===== config.mk =====
export PLATFORM = asap7
export DESIGN_NAME = hazard_stall_unit
export DESIGN_NICKNAME = d
export VERILOG_FILES = /design/src/rtl/pipeline_pkg.sv /design/src/rtl/md_busy_sequencer.sv /design/src/rtl/hazard_stall_unit.sv
export SDC_FILE = /design/constraint.sdc
export NUM_CORES = 1
export LEC_CHECK = 0
export ABC_AREA = 1
export BUFFER_PORTS_ARGS = -buffer_cell BUFx4_ASAP7_75t_R
export CAP_MARGIN = 20
export CORE_MARGIN = 2.5
export CORE_UTILIZATION = 45
export CORNER = BC
export CTS_CLUSTER_SIZE = 40
export DETAILED_ROUTE_END_ITERATION = 7
export PLACE_DENSITY_LB_ADDON = 0.05
export SYNTH_ARGS = -nofsm -noshare
export SYNTH_HDL_FRONTEND = slang
export SYNTH_SLANG_ARGS = --single-unit

===== constraint.sdc =====
# times in ps, capacitances in fF
create_clock -name clk -period 140 [get_ports clk]
set_input_delay 14 -clock clk [delete_from_list [all_inputs] [get_ports clk]]
set_output_delay 14 -clock clk [all_outputs]
set_load 1 [all_outputs]

===== src/rtl/pipeline_pkg.sv =====
// Shared pipeline types: hazard timing (Tnew/Tuse) encodings and MD sequencer states.
// Pure declarations, no logic, so no latency.
// Not applicable: there is no handshake here.
package pipeline_pkg;

  // Tnew/Tuse are 2-bit cycle distances. Legal Tnew never exceeds 2.
  // A Tuse of 3 therefore marks "operand unused" and can never stall.
  typedef logic [1:0] tnew_t;
  typedef logic [1:0] tuse_t;

  localparam tuse_t      TUSE_NONE = 2'd3;
  localparam logic [4:0] REG_ZERO  = 5'd0;

  typedef enum logic {
    MD_IDLE = 1'b0,
    MD_BUSY = 1'b1
  } md_state_e;

endpackage


===== src/rtl/md_busy_sequencer.sv =====
// Multiply/divide occupancy tracker: holds md_busy for a fixed number of cycles after each start.
// md_busy rises one cycle after md_start and stays high for exactly MULT_CYCLES or DIV_CYCLES cycles.
// md_start is ignored while busy; a start cannot legally arrive then because D is stalled.
module md_busy_sequencer
  import pipeline_pkg::*;
#(
  parameter int MULT_CYCLES = 5,
  parameter int DIV_CYCLES  = 10,
  parameter int CNT_W       = 4
) (
  input  logic clk,
  input  logic rst_n,
  input  logic md_start,
  input  logic md_is_div,
  output logic md_busy
);

  localparam logic [CNT_W-1:0] MULT_LOAD = CNT_W'(MULT_CYCLES);
  localparam logic [CNT_W-1:0] DIV_LOAD  = CNT_W'(DIV_CYCLES);
  localparam logic [CNT_W-1:0] CNT_ONE   = CNT_W'(1);

  md_state_e        state_q, state_d;
  logic [CNT_W-1:0] cnt_q, cnt_d;

  // State and counter registers; reset aborts any operation in flight.
  always_ff @(posedge clk or negedge rst_n) begin
    if (!rst_n) begin
      state_q <= MD_IDLE;
      cnt_q   <= '0;
    end else begin
      state_q <= state_d;
      cnt_q   <= cnt_d;
    end
  end

  // Next state: load on start from IDLE, count down while BUSY, leave after the last busy cycle.
  always_comb begin
    state_d = state_q;
    cnt_d   = cnt_q;
    case (state_q)
      MD_IDLE: begin
        if (md_start) begin
          cnt_d   = md_is_div ? DIV_LOAD : MULT_LOAD;
          state_d = MD_BUSY;
        end
      end
      MD_BUSY: begin
        if (cnt_q == CNT_ONE) begin
          cnt_d   = '0;
          state_d = MD_IDLE;
        end else begin
          cnt_d = cnt_q - CNT_ONE;
        end
      end
      default: begin
        cnt_d   = '0;
        state_d = MD_IDLE;
      end
    endcase
  end

  // Busy is the state flop itself, so it is glitch-free and registered.
  assign md_busy = (state_q == MD_BUSY);

endmodule


===== src/rtl/hazard_stall_unit.sv =====
// D-stage stall decision: data hazards against E/M producers plus MD-unit occupancy; drives PC, IF/ID and NOP-issuer enables.
// Stall is combinational (zero latency); md_busy is registered.
// Stalling freezes PC and IF/ID and makes the NOP issuer insert a bubble into D/E.
// Optional build macro HAZARD_STALL_PERF_EN adds stall_cycles/md_stall_cycles event counters.
module hazard_stall_unit
  import pipeline_pkg::*;
#(
  parameter int REG_ADDR_W  = 5,
  parameter int MULT_CYCLES = 5,
  parameter int DIV_CYCLES  = 10,
  parameter int CNT_W       = 4
) (
  input  logic                  clk,
  input  logic                  rst_n,
  input  logic [REG_ADDR_W-1:0] d_rs_addr,
  input  logic [REG_ADDR_W-1:0] d_rt_addr,
  input  logic [1:0]            d_rs_tuse,
  input  logic [1:0]            d_rt_tuse,
  input  logic                  d_uses_md,
  input  logic [REG_ADDR_W-1:0] e_dst_addr,
  input  logic [1:0]            e_tnew,
  input  logic [REG_ADDR_W-1:0] m_dst_addr,
  input  logic [1:0]            m_tnew,
  input  logic                  md_start,
  input  logic                  md_is_div,
`ifdef HAZARD_STALL_PERF_EN
  output logic [31:0]           stall_cycles,
  output logic [31:0]           md_stall_cycles,
`endif
  output logic                  pc_enable,
  output logic                  ifid_enable,
  output logic                  nop_enable,
  output logic                  md_busy
);

  localparam logic [REG_ADDR_W-1:0] ZERO_ADDR = REG_ADDR_W'(REG_ZERO);

  logic rs_hz, rt_hz, md_hz, stall;

  md_busy_sequencer #(
    .MULT_CYCLES (MULT_CYCLES),
    .DIV_CYCLES  (DIV_CYCLES),
    .CNT_W       (CNT_W)
  ) u_md_seq (
    .clk       (clk),
    .rst_n     (rst_n),
    .md_start  (md_start),
    .md_is_div (md_is_div),
    .md_busy   (md_busy)
  );

  // A source stalls when a producer in E or M will not have its result ready by the time D needs it.
  // $0 is never a real dependency; E and M terms are simply ORed (no priority between stages).
  always_comb begin
    rs_hz = (d_rs_addr != ZERO_ADDR) &
            (((d_rs_addr == e_dst_addr) & (e_tnew > d_rs_tuse)) |
             ((d_rs_addr == m_dst_addr) & (m_tnew > d_rs_tuse)));
    rt_hz = (d_rt_addr != ZERO_ADDR) &
            (((d_rt_addr == e_dst_addr) & (e_tnew > d_rt_tuse)) |
             ((d_rt_addr == m_dst_addr) & (m_tnew > d_rt_tuse)));
    // md_start counts too: the op entering E this cycle occupies the unit from the next cycle.
    md_hz = d_uses_md & (md_busy | md_start);
    stall = rs_hz | rt_hz | md_hz;
  end

  assign pc_enable   = ~stall;
  assign ifid_enable = ~stall;
  assign nop_enable  = ~stall;

`ifdef HAZARD_STALL_PERF_EN
  logic [31:0] stall_cycles_q, md_stall_cycles_q;

  // Free-running event counters, wrapping naturally at 2^32.
  always_ff @(posedge clk or negedge rst_n) begin
    if (!rst_n) begin
      stall_cycles_q    <= '0;
      md_stall_cycles_q <= '0;
    end else begin
      if (stall) stall_cycles_q    <= stall_cycles_q + 32'd1;
      if (md_hz) md_stall_cycles_q <= md_stall_cycles_q + 32'd1;
    end
  end

  assign stall_cycles    = stall_cycles_q;
  assign md_stall_cycles = md_stall_cycles_q;
`endif

endmodule


# Yosys cells after proc, flatten, opt, wreduce, memory -nomap -nowiden
# Index checks and enable logic that the tools add are counted.
[word_totals]
ff_bits = 5
input_bits = 33
out_inout_bits = 4
elab_cells = 36
[classes]
add_sub_neg = 1
n_lt_le_gt_ge = 4
n_eq_ne = 6
mux = 7
bitwise_logic = 14
reduce_logical = 2
[ops]
columns = ["op", "n"]
rows = [
  ["$eq A5 B5 Y1", 4],
  ["$mux W4", 3],
  ["$reduce_bool A5 Y1", 2],
  ["$gt A2 B2 Y1", 4],
  ["$pmux W4 S2", 1],
  ["$and A1 B1 Y1", 7],
  ["$or A1 B1 Y1", 5],
  ["$eq A4 B1 Y1 const B", 1],
  ["$sub A4 B1 Y4 const B", 1],
  ["$mux W1", 2],
  ["$ne A2 B2 Y1 const B", 1],
  ["$not A1 Y1", 2],
  ["$pmux W1 S2", 1],
]

# Logic depth before layout (Yosys ltp)
# Gate-level depths: netlist of run 1.
[logic_depth]
word_depth = 7
mapped_depth = 8
ltp_nobuf = 7

# By module
# Synthesis of run 1 repeated with hierarchy kept, for this count alone.
[hier_totals]
hier_cells = 111
area_unflattened_um2 = 13.282
[modules_own_cells]
columns = ["module", "n_inst", "cells_per_inst", "area_per_inst_um2"]
rows = [
  ["hazard_stall_unit", 1, 75, 8.238],
  ["md_busy_sequencer", 1, 36, 5.045],
]

# Worst setup path before layout of run 1
# No wires, ideal clock.
[synth_timing]
path_kind = "register -> output"
startpoint = "register u_md_seq.state_q (netlist: u_md_seq.md_busy)"
endpoint = "output nop_enable"
arrival_ps = 140.7
t_required_ps = 126.0
setup_slack_ps = -14.7
stages_incl_launch_ff = 7
path_buffers = 1
path_cell_list = "DFFASRHQNx1 INVx6 NOR2x2 INVx1 AND2x2 NOR3x1 BUFx2"
[synth_via]
elab_chain_cells = 4
[synth_lines]
columns = ["item", "line", "rtl"]
rows = [
  ["start, declared", "md_busy_sequencer.sv:22", "md_state_e state_q, state_d;"],
  ["start signal, assigned", "md_busy_sequencer.sv:31", "state_q <= state_d;"],
  ["$or A1 B1 Y1", "hazard_stall_unit.sv:62", "md_hz = d_uses_md & (md_busy | md_start);"],
  ["$and A1 B1 Y1", "hazard_stall_unit.sv:62", ""],
  ["$or A1 B1 Y1", "hazard_stall_unit.sv:63", "stall = rs_hz | rt_hz | md_hz;"],
  ["$not A1 Y1", "-", ""],
  ["end, declared", "hazard_stall_unit.sv:32", "output logic nop_enable,"],
]
# Every way passes these cells.

# Worst setup path in the final report of run 1
[layout_timing]
startpoint = "register u_md_seq.state_q (netlist: u_md_seq.md_busy)"
endpoint = "output nop_enable"
[layout_via]
elab_chain_cells = 4
[layout_lines]
columns = ["item", "line", "rtl"]
rows = [
  ["$or A1 B1 Y1", "hazard_stall_unit.sv:62", ""],
  ["$and A1 B1 Y1", "hazard_stall_unit.sv:62", ""],
  ["$or A1 B1 Y1", "hazard_stall_unit.sv:63", ""],
  ["$not A1 Y1", "hazard_stall_unit.sv:68", "assign nop_enable = ~stall;"],
]
# Every way passes these cells.

==> results of run 1 <==
worst paths after layout:
kind | from | endpoint | slack, ps
min in group clk | md_is_div | u_md_seq.cnt_q[0]$_DFFE_PN0P_ | 12
max in group asynchronous | rst_n | u_md_seq.md_busy$_DFF_PN0_ | 119
worst max register to register | u_md_seq.md_busy$_DFF_PN0_ | u_md_seq.cnt_q[2]$_DFFE_PN0P_ | 3
worst max-delay path | u_md_seq.md_busy$_DFF_PN0_ | nop_enable | -24
worst min-delay path | rst_n | u_md_seq.cnt_q[1]$_DFFE_PN0P_ | 9
worst min register to register | u_md_seq.cnt_q[1]$_DFFE_PN0P_ | u_md_seq.cnt_q[1]$_DFFE_PN0P_ | 43
cell families after synthesis:
| group | count (synthesis) |
|---|---|
| and+or+nand+nor | 42 |
| xor gates and xnor gates | 20 |
| DFF | 5 |
| AOI/OAI and AO/OA | 15 |
| buffers and inverters | 16 |
| other | 1 |
worst max-delay path: cells and delay by family, from the launching register on:
kind	cells	cell delay, ps
buffers and inverters	3	33
AND/OR/NAND/NOR	3	35
flip-flops	1	54
stage by stage:
stage	worst slack (ps)	TNS [ps]	utilization, %	instance area (sq um)
finish	-23.8	-80.3	73.8	18.2
global route	-29.8	-102	73.8	18.2
CTS	-24.0	-71.6	73.1	18.0
detailed placement	-5.25	-15.4	70.8	17.5
global placement	-3.79	-11.3	70.8	17.5
floorplan	-8.85	-17.7	-	12.4
registers in the layout, indices dropped and copies added, names as in the netlist:
register and count:
u_md_seq.md_busy 1, u_md_seq.cnt_q 4
routing by layer:
layer	global-route usage, %	routed length [um]	share of wire [%]	vias to the layer above
M4	1.67	33	11	29
M7	0	0	0	-
M3	5.86	117	39	57
M5	2.82	36	12	0
M1	-	-	-	390
M2	7.20	110	37	486
M6	0	0	0	0
power groups by stage:
stage	clock network [mW]	logic, mW	registers [mW]
floorplan	0	0.229	0.138
global placement	0	0.348	0.132
detailed placement	0	0.350	0.133
CTS	0.0580	0.358	0.132
global route	0.0623	0.384	0.134
finish	0.0593	0.370	0.132
synthesized netlist by cell type, drive strengths merged, types with 2 or more instances:
cell type and instances:
NOR3 2, AND3 4, XOR2 6, INV 14, DFFASRHQN 5, NAND2 15
XNOR2 14, AOI21 4, OR4 2, BUF 2, NOR2 16, AO21 2
OAI21 4, AND2 2
timing repair:
action | 4_1_cts | 5_1_grt
setup buffers | 0 | 1
gates cloned | 0 | 0
resized for setup | 6 | 2
setup endpoints to repair | 3 | 5
hold buffers | 2 | 0
hold endpoints to repair | 5 | 0
pin swaps | 2 | 0
layout make-up:
class / count / share of cell area, %
inverters: 14 / 4.08
multi-input cells: 77 / 51.7
repair buffers: 45 / 25.2
flip-flops and latches: 5 / 10.4
clock buffers: 4 / 1.60
well taps: 36 / 5.76
tie cells: 5 / 1.20
==> results.json, run 1 <==
{
  "seq_area_sq_um": 1.90,
  "cp_cell_sequence": "INVx6, NOR2x2, INVx2, AND2x4, NOR3x2, BUFx6f",
  "syn_inst": 99,
  "comb_power_share_pct": 65.9,
  "avgSynthCellArea_sq_um": 0.121,
  "vias": 962,
  "violations": "setup timing",
  "row_count": 18,
  "hold_viol_final": 0,
  "max_stage_delay_ps": 54,
  "wl_per_cell_um": 1.60,
  "p_clk_share_pct": 10.6,
  "p_sw_share_pct": 37.9,
  "num_io_pins": 37,
  "worstMarginPinSlew_ps": 41.3,
  "synth_flop_cell": "DFFASRHQNx1",
  "critPathMaxFanout": 3,
  "min_period_over_period_pct": 117,
  "yosysSeqAreaShare_pct": 15.8,
  "synth_top_cell_by_area": "XNOR2x1",
  "synth_compound_area_share_pct": 15.2,
  "first_global_vias": 946,
  "finalPower_uw": 561,
  "yosys.cell_types.count": 26,
  "fill_cells": 143,
  "seqPwrFrac_pct": 23.5,
  "clkLatencyLatePin_ps": 26,
  "tritoncts": "done",
  "maxCapViolCount": 0,
  "synthArstFlopShare_pct": 100,
  "worstPathRequired_ps": 126,
  "cts_sinks": 5,
  "final_cell_mix": "33 x BUFx4, 15 x NOR2x1, 14 x NAND2x1, 11 x XNOR2x1, 10 x INVx1",
  "synth_fa_ha_area_share_pct": 0,
  "r2r_cells": 4,
  "rsz0062_at_grt": "true",
  "routed_wl_um": 297,
  "die_w_um": 10.2,
  "yosys.area_share.simple_pct": 33.2,
  "slew_viol_final": 0,
  "min_path_type": "in -> async",
  "crit_slowest_cell": "DFFASRHQNx1",
  "fp.dieArea_sq_um": 103,
  "final_layout_size_suffix_gt1_share_pct": 44.7,
  "drtIter0Drc": 4,
  "post_drt_via_cell_ratio": 5.17,
  "multiInputGateArea_sq_um": 9.42,
  "htree_num_levels": 1,
  "end_kind": "output pin",
  "drt_pass1_iterations": 2,
  "gp_congestion": 0.488,
  "cts_buffers": 3,
  "cts.clk_slew.worst_paths_ps": 9,
  "cp-start-kind": "flop",
  "fin_worst_skew_ps": 1.48,
  "grt_max_degree": 6,
  "route.antenna.remaining_nets": 0,
  "path_class": "reg -> out",
  "drc": 0,
  "final_common_cell": "BUFx4",
  "fp.dieH_um": 10.2,
  "dp_hpwl_um": 285,
  "cts_buffer_depth": 2,
  "slew_headroom_pct": 87.1,
  "portBuffers": 36,
  "grt_usage_pct": 3.53,
  "netlist.area_leader.share_pct": 16.1,
  "area_delta_synth_final_pct": 51.9,
  "synthTopCellsByArea": "XNOR2x1 16%, DFFASRHQNx1 16%, NAND2x1 11%",
  "final.min_clock_period_ps": 164,
  "core_area_sq_um": 24.7,
  "synth_comb_area_leader": "simple AND/OR/NAND/NOR gates",
  "p_sw_uw": 213,
  "setup_slack_ps": -23.8,
  "outcome": "finished, violations left",
  "cts_root_buffer": "BUFx2",
  "hold_slack_ps": 9.33,
  "antenna_cells": 0,
  "worstPathArrival_ps": 150,
  "nets": 184,
  "peakVddDrop_mv": 11.9,
  "power_density_nw_per_um2": 30800,
  "stdcell_count": 186,
  "p_int_uw": 348,
  "initial_core_util_pct": 48.6,
  "yosys_warnings": 1,
  "synth_xor_area_share_pct": 28.1,
  "synthesis.area_sq_um": 12.0,
  "grt_first_pass_wirelength_um": 444,
  "p_leak_nw": 11.8,
  "grt.overflow.total": 0,
  "dp.cells": 179,
  "synth-seq-cells": 5,
  "setup_violations": 4,
  "timing.fmax_mhz": 6110
}
No activity file was read; power rests on OpenSTA's default activity.
==> inputs of run 2 (changes only) <==
--- a/config.mk
+++ b/config.mk
@@ -5,11 +5,10 @@
 export SDC_FILE = /design/constraint.sdc
 export NUM_CORES = 1
 export LEC_CHECK = 0
-export ABC_AREA = 1
 export BUFFER_PORTS_ARGS = -buffer_cell BUFx4_ASAP7_75t_R
 export CAP_MARGIN = 20
 export CORE_MARGIN = 2.5
-export CORE_UTILIZATION = 45
+export CORE_UTILIZATION = 43
 export CORNER = BC
 export CTS_CLUSTER_SIZE = 40
 export DETAILED_ROUTE_END_ITERATION = 7
==> constraint.sdc (replaced) <==
# times in ps, capacitances in fF
create_clock -name clk -period 140 [get_ports clk]
set_input_delay 14 -clock clk [delete_from_list [all_inputs] [get_ports clk]]
set_output_delay 14 -clock clk [all_outputs]
set_load 5 [all_outputs]
==> run 2 against run 1 <==
Against the previous run: the run still ends with setup timing unresolved; global-route usage increased by 0.28 points; clock skew decreased by 0.54 ps; synthesized cell count decreased by 22%; clock power increased by 2%; die area decreased by 5.3%; design area decreased by 0.56%; sequential power decreased by 7%; maximum frequency increased by 5.6%; clock-buffer cell count unchanged; core utilization increased by 8.3 points; critical path depth increased by 1; synthesized area decreased by 14%; critical path type is now in -> out; largest cell class unchanged; largest power group unchanged.
==> results.json, run 2 <==
{
  "drt_pass1_iterations": 4,
  "yosys.cell_types.count": 26,
  "wl_per_cell_um": 1.81,
  "tritoncts": "done",
  "drc": 0,
  "drtIter0Drc": 10,
  "busiest_layer": "M2",
  "yosys.area_share.simple_pct": 17.9,
  "outcome": "finished, violations left",
  "final_cell_mix": "17 x XNOR2x2, 14 x BUFx6f, 13 x BUFx4, 10 x BUFx3, 9 x BUFx4f",
  "peakVddDrop_mv": 10.9,
  "stdcell_count": 169,
  "synth_compound_area_share_pct": 23.5,
  "cts_buffer_depth": 2,
  "worstPathArrival_ps": 141,
  "violations": "setup timing",
  "m3_usage_pct": 5.75,
  "wl_m2_um": 112,
  "largest_reg_flops": 4,
  "setup_violations": 3,
  "min_path_type": "in -> async",
  "antenna_cells": 0,
  "clkLatencyLatePin_ps": 26,
  "yosysMostFrequentCell": "XNOR2x2",
  "synth_comb_area_leader": "XOR/XNOR gates",
  "synthArstFlopShare_pct": 100,
  "routed_wl_um": 306,
  "setup_slack_ps": -15.1,
  "nets": 169,
  "slew_headroom_pct": 87.3,
  "portBuffers": 36,
  "synth_xor_area_share_pct": 33.2,
  "grt_usage_pct": 3.81,
  "worstMarginPinSlew_ps": 40.5,
  "final.min_clock_period_ps": 155,
  "dp.cells": 161,
  "power_density_nw_per_um2": 30800,
  "tns_ps": -45.1,
  "slew_viol_final": 0,
  "p_sw_uw": 196,
  "critPathMaxFanout": 3,
  "yosysSeqAreaShare_pct": 18.4,
  "p_sw_share_pct": 35.1,
  "rsz0062_at_grt": "true",
  "area_delta_synth_final_pct": 76.2,
  "synthesis.area_sq_um": 10.3,
  "cts_root_buffer": "BUFx2",
  "cts.clk_slew.worst_paths_ps": 9,
  "cp-start-kind": "input pin",
  "min_period_over_period_pct": 111,
  "dpl_cell_area_sq_um": 16.1,
  "route.antenna.remaining_nets": 0,
  "fp.dieArea_sq_um": 97.8,
  "dp_hpwl_um": 269,
  "core_area_sq_um": 22.1,
  "path_class": "in -> out",
  "yosys_warnings": 1,
  "largest-register": "u_md_seq.cnt_q",
  "p_clk_share_pct": 10.9,
  "vias": 959,
  "synth_top_cell_by_area": "XNOR2x2",
  "grt_max_degree": 8,
  "first_global_vias": 995,
  "end_kind": "output pin",
  "final_common_cell": "XNOR2x2",
  "grt.overflow.total": 0,
  "initial_core_util_pct": 46.6,
  "fin_worst_skew_ps": 0.939,
  "gp_congestion": 0.492,
  "post-route-cell-area_sq_um": 18.1,
  "syn_inst": 77,
  "synth_fa_ha_area_share_pct": 0,
  "fp.dieH_um": 9.89,
  "final_layout_size_suffix_gt1_share_pct": 68.1,
  "synth_flop_cell": "DFFASRHQNx1",
  "worstPathRequired_ps": 126,
  "grt_util_m2_pct": 8.00,
  "yosys-top-cells-count": "17 x XNOR2x2, 7 x INVx1, 6 x AND3x1",
  "grt_first_pass_wirelength_um": 474,
  "cts_buffers": 3,
  "maxCapViolCount": 0,
  "row_count": 17,
  "avgSynthCellArea_sq_um": 0.133,
  "dp_slack_ps": -25.8,
  "post_drt_via_cell_ratio": 5.67,
  "synthTopCellsByArea": "XNOR2x2 27%, DFFASRHQNx1 18%, AO22x1 6.4%",
  "htree_num_levels": 1,
  "wl_m3_um": 118,
  "num_io_pins": 37,
  "m4_usage_pct": 1.88,
  "p_leak_nw": 12.5,
  "p_int_uw": 362,
  "netlist.area_leader.share_pct": 26.5,
  "synth-seq-cells": 5,
  "cts_sinks": 5,
  "wl_m4_um": 35,
  "seqPwrFrac_pct": 22.0,
  "timing.fmax_mhz": 6450,
  "hold_viol_final": 0,
  "die_w_um": 9.89,
  "comb_power_share_pct": 67.1
}
[run 2: power by group through the flow]
stage	registers [mW]	logic, mW	clock network (mW)
final	0.123	0.374	0.0607
after global routing	0.124	0.389	0.0620
after CTS	0.122	0.357	0.0609
after detailed placement	0.127	0.328	0
after global placement	0.126	0.327	0
after floorplan	0.128	0.224	0
[run 2: logic make-up after synthesis]
family / after synthesis
buf+inv: 12
flops: 5
compound gates: 21
simple gates: 17
xor+xnor: 21
other cells: 1
[run 2: area by class of cell]
cell class                 instances  area [sq um]
clock buffer                       4         0.292
fill                             115          3.95
inverter                           9         0.496
multi-input combinational         59          7.90
sequential                         5          1.90
tap                               34         0.991
tie                                5         0.219
timing repair buffer              53          6.31
[run 2: worst max-delay path, cell delays in order]
cell	delay (ps)
BUFx12f	10
BUFx6f	11
XNOR2x2	20
AND5x2	28
OA21x2	16
AOI221x1	14
BUFx5	26
[run 2: per-stage QoR]
step	utilization [%]	hold WS (ps)	power [mW]
2_1_floorplan	-	-2.90	0.352
3_3_place_gp	73.0	14.1	0.453
3_5_place_dp	73.0	14.2	0.455
4_1_cts	79.6	9.31	0.540
5_1_grt	82.1	10.2	0.575
6_report	82.1	9.43	0.557
[run 2: final timing paths]
kind	start	endpoint	slack (ps)	cells after the start
max in group asynchronous	rst_n	u_md_seq.cnt_q[0]$_DFFE_PN0P_	119	3
min in group clk	md_start	u_md_seq.md_busy$_DFF_PN0_	12	3
max reg2reg	u_md_seq.md_busy$_DFF_PN0_	u_md_seq.cnt_q[3]$_DFFE_PN0P_	2	5
max	d_rt_addr[2]	nop_enable	-15	7
min	rst_n	u_md_seq.cnt_q[2]$_DFFE_PN0P_	9	3
min reg2reg	u_md_seq.cnt_q[3]$_DFFE_PN0P_	u_md_seq.cnt_q[3]$_DFFE_PN0P_	54	2
[run 2: repair_timing]
item,CTS,global route
endpoints found under the hold margin,5,0
gates resized for setup,44,8
gates cloned,0,0
pin swaps,19,9
setup buffers,1,1
hold buffers,2,0
endpoints found under the setup margin,4,5
[run 2: layer usage]
layer,up-vias,share of wire [%]
M7,-,0
M6,0,0
M5,0,13
M4,36,11
M3,67,39
M2,476,37
M1,380,-
==> inputs of run 3 (changes only) <==
--- a/config.mk
+++ b/config.mk
@@ -7,8 +7,11 @@
 export LEC_CHECK = 0
 export BUFFER_PORTS_ARGS = -buffer_cell BUFx4_ASAP7_75t_R
 export CAP_MARGIN = 20
+export CELL_PAD_IN_SITES_DETAIL_PLACEMENT = 2
+export CELL_PAD_IN_SITES_GLOBAL_PLACEMENT = 2
+export CORE_ASPECT_RATIO = 2
 export CORE_MARGIN = 2.5
-export CORE_UTILIZATION = 43
+export CORE_UTILIZATION = 26
 export CORNER = BC
 export CTS_CLUSTER_SIZE = 40
 export DETAILED_ROUTE_END_ITERATION = 7
==> run 3 against run 2 <==
Against the previous run: the run still ends with setup timing unresolved; maximum frequency is 1.1% lower; global-route usage is 0.15 points lower; clock-buffer cell count stayed put; via count is 2.6% lower; clock power is 0.7% lower; total power is 0.40% lower; clock skew hardly changed; design area is 0.81% higher; register-to-register slack worse by 2 ps; worst hold slack better by 0.68 ps; sequential share of layout area is 0.084 points lower.
==> results.json, run 3 (same netlist as run 2, synthesis figures left out) <==
{
  "dp_slack_ps": -30.7,
  "final.min_clock_period_ps": 157,
  "grt_usage_pct": 3.66,
  "peakVddDrop_mv": 6.92,
  "post-route-cell-area_sq_um": 18.3,
  "fin_worst_skew_ps": 0.963,
  "htree_num_levels": 1,
  "worstPathRequired_ps": 126,
  "final_cell_mix": "17 x XNOR2x2, 13 x BUFx4f, 12 x BUFx4, 11 x BUFx3, 9 x BUFx6f",
  "gp_congestion": 0.499,
  "routed_wl_um": 382,
  "rsz0062_at_grt": "true",
  "row_count": 32,
  "grt_first_pass_wirelength_um": 568,
  "setup_violations": 4,
  "nets": 167,
  "hold_slack_ps": 10.1,
  "drt_pass1_iterations": 4,
  "die_w_um": 9.45,
  "grt.overflow.total": 0,
  "power_density_nw_per_um2": 30400,
  "drc": 0,
  "end_kind": "output pin",
  "slew_viol_final": 0,
  "critPathMaxFanout": 3,
  "first_global_vias": 1111,
  "tritoncts": "done",
  "min_path_type": "in -> async",
  "route.antenna.remaining_nets": 0,
  "violations": "setup timing",
  "cts.clk_slew.worst_paths_ps": 9,
  "largest_reg_flops": 4,
  "cts_buffer_depth": 2,
  "maxCapViolCount": 0,
  "wl_per_cell_um": 1.94,
  "path_class": "in -> out",
  "largest-register": "u_md_seq.cnt_q",
  "cts_root_buffer": "BUFx2",
  "vias": 934,
  "final_common_cell": "XNOR2x2",
  "cp-start-kind": "input pin",
  "initial_core_util_pct": 27.2,
  "worstMarginPinSlew_ps": 43.1,
  "core_area_sq_um": 37.8,
  "dpl_cell_area_sq_um": 16.7,
  "hold_viol_final": 0,
  "post_drt_via_cell_ratio": 4.74,
  "dp_hpwl_um": 359,
  "final_layout_size_suffix_gt1_share_pct": 65.4,
  "worstPathArrival_ps": 143,
  "cts_sinks": 5,
  "num_io_pins": 37,
  "slew_headroom_pct": 86.5,
  "timing.fmax_mhz": 6380,
  "p_leak_nw": 11.8,
  "portBuffers": 36,
  "outcome": "finished, violations left",
  "area_delta_synth_final_pct": 77.6,
  "fp.dieArea_sq_um": 131,
  "grt_max_degree": 8,
  "setup_slack_ps": -16.8,
  "clkLatencyLatePin_ps": 26,
  "cts_buffers": 3,
  "antenna_cells": 0,
  "min_period_over_period_pct": 112,
  "fp.dieH_um": 13.9,
  "drtIter0Drc": 7
}
run 3: repair_timing:
item,in CTS,in global routing
pin swaps,22,1
gates cloned,0,0
hold endpoints to repair,5,0
setup buffers,1,1
gates resized for setup,44,1
hold buffers,2,0
setup endpoints to repair,4,5
run 3: final cells by class:
cell class              instances  area [sq um]
fillers                       269          19.5
multi-input cells              59          7.70
repair buffers                 51          5.77
flip-flops and latches          5          1.90
well taps                      64          1.87
inverters                       9         0.510
clock buffers                   4         0.292
tie cells                       5         0.219
run 3: routing by layer:
layer / vias to the layer above / track usage, % / wire length, um
M7: - / 0 / 0
M6: 0 / 0 / 0
M5: 0 / 2.51 / 34
M2: 479 / 3.37 / 71
M1: 376 / - / -
M3: 52 / 8.65 / 217
M4: 27 / 3.30 / 58
run 3: path summary, 6_finish.rpt:
kind	startpoint	end	slack, ps	cells after the start
min reg2reg	u_md_seq.cnt_q[3]$_DFFE_PN0P_	u_md_seq.cnt_q[3]$_DFFE_PN0P_	54	2
min in group clk	md_start	u_md_seq.md_busy$_DFF_PN0_	12	3
max	d_rt_addr[1]	nop_enable	-17	7
min	rst_n	u_md_seq.cnt_q[3]$_DFFE_PN0P_	10	3
max reg2reg	u_md_seq.md_busy$_DFF_PN0_	u_md_seq.cnt_q[3]$_DFFE_PN0P_	-0.06	5
max in group asynchronous	rst_n	u_md_seq.cnt_q[0]$_DFFE_PN0P_	119	3
run 3: metrics by stage:
step | cells | power, mW | TNS [ps] | utilization, %
final | 197 | 0.555 | -50.2 | 48.3
after global routing | 197 | 0.577 | -71.9 | 48.3
after global placement | 189 | 0.458 | -88.1 | 44.3
after detailed placement | 189 | 0.463 | -91.7 | 44.3
after CTS | 196 | 0.554 | -56.2 | 48.0
after floorplan | 81 | 0.352 | -40.8 | -
run 3: report_power, final:
part           internal, mW  total, mW  switching (mW)
registers            0.0975      0.124          0.0270
clock network        0.0374     0.0603          0.0228
logic                 0.221      0.371           0.150
total                 0.356      0.555           0.199
run 3: critical path: stages:
cell and delay (ps):
BUFx12f 10, XNOR2x1 15, OA21x2 17, AND5x2 27, OA21x2 17, AOI221x1 15, BUFx5 26
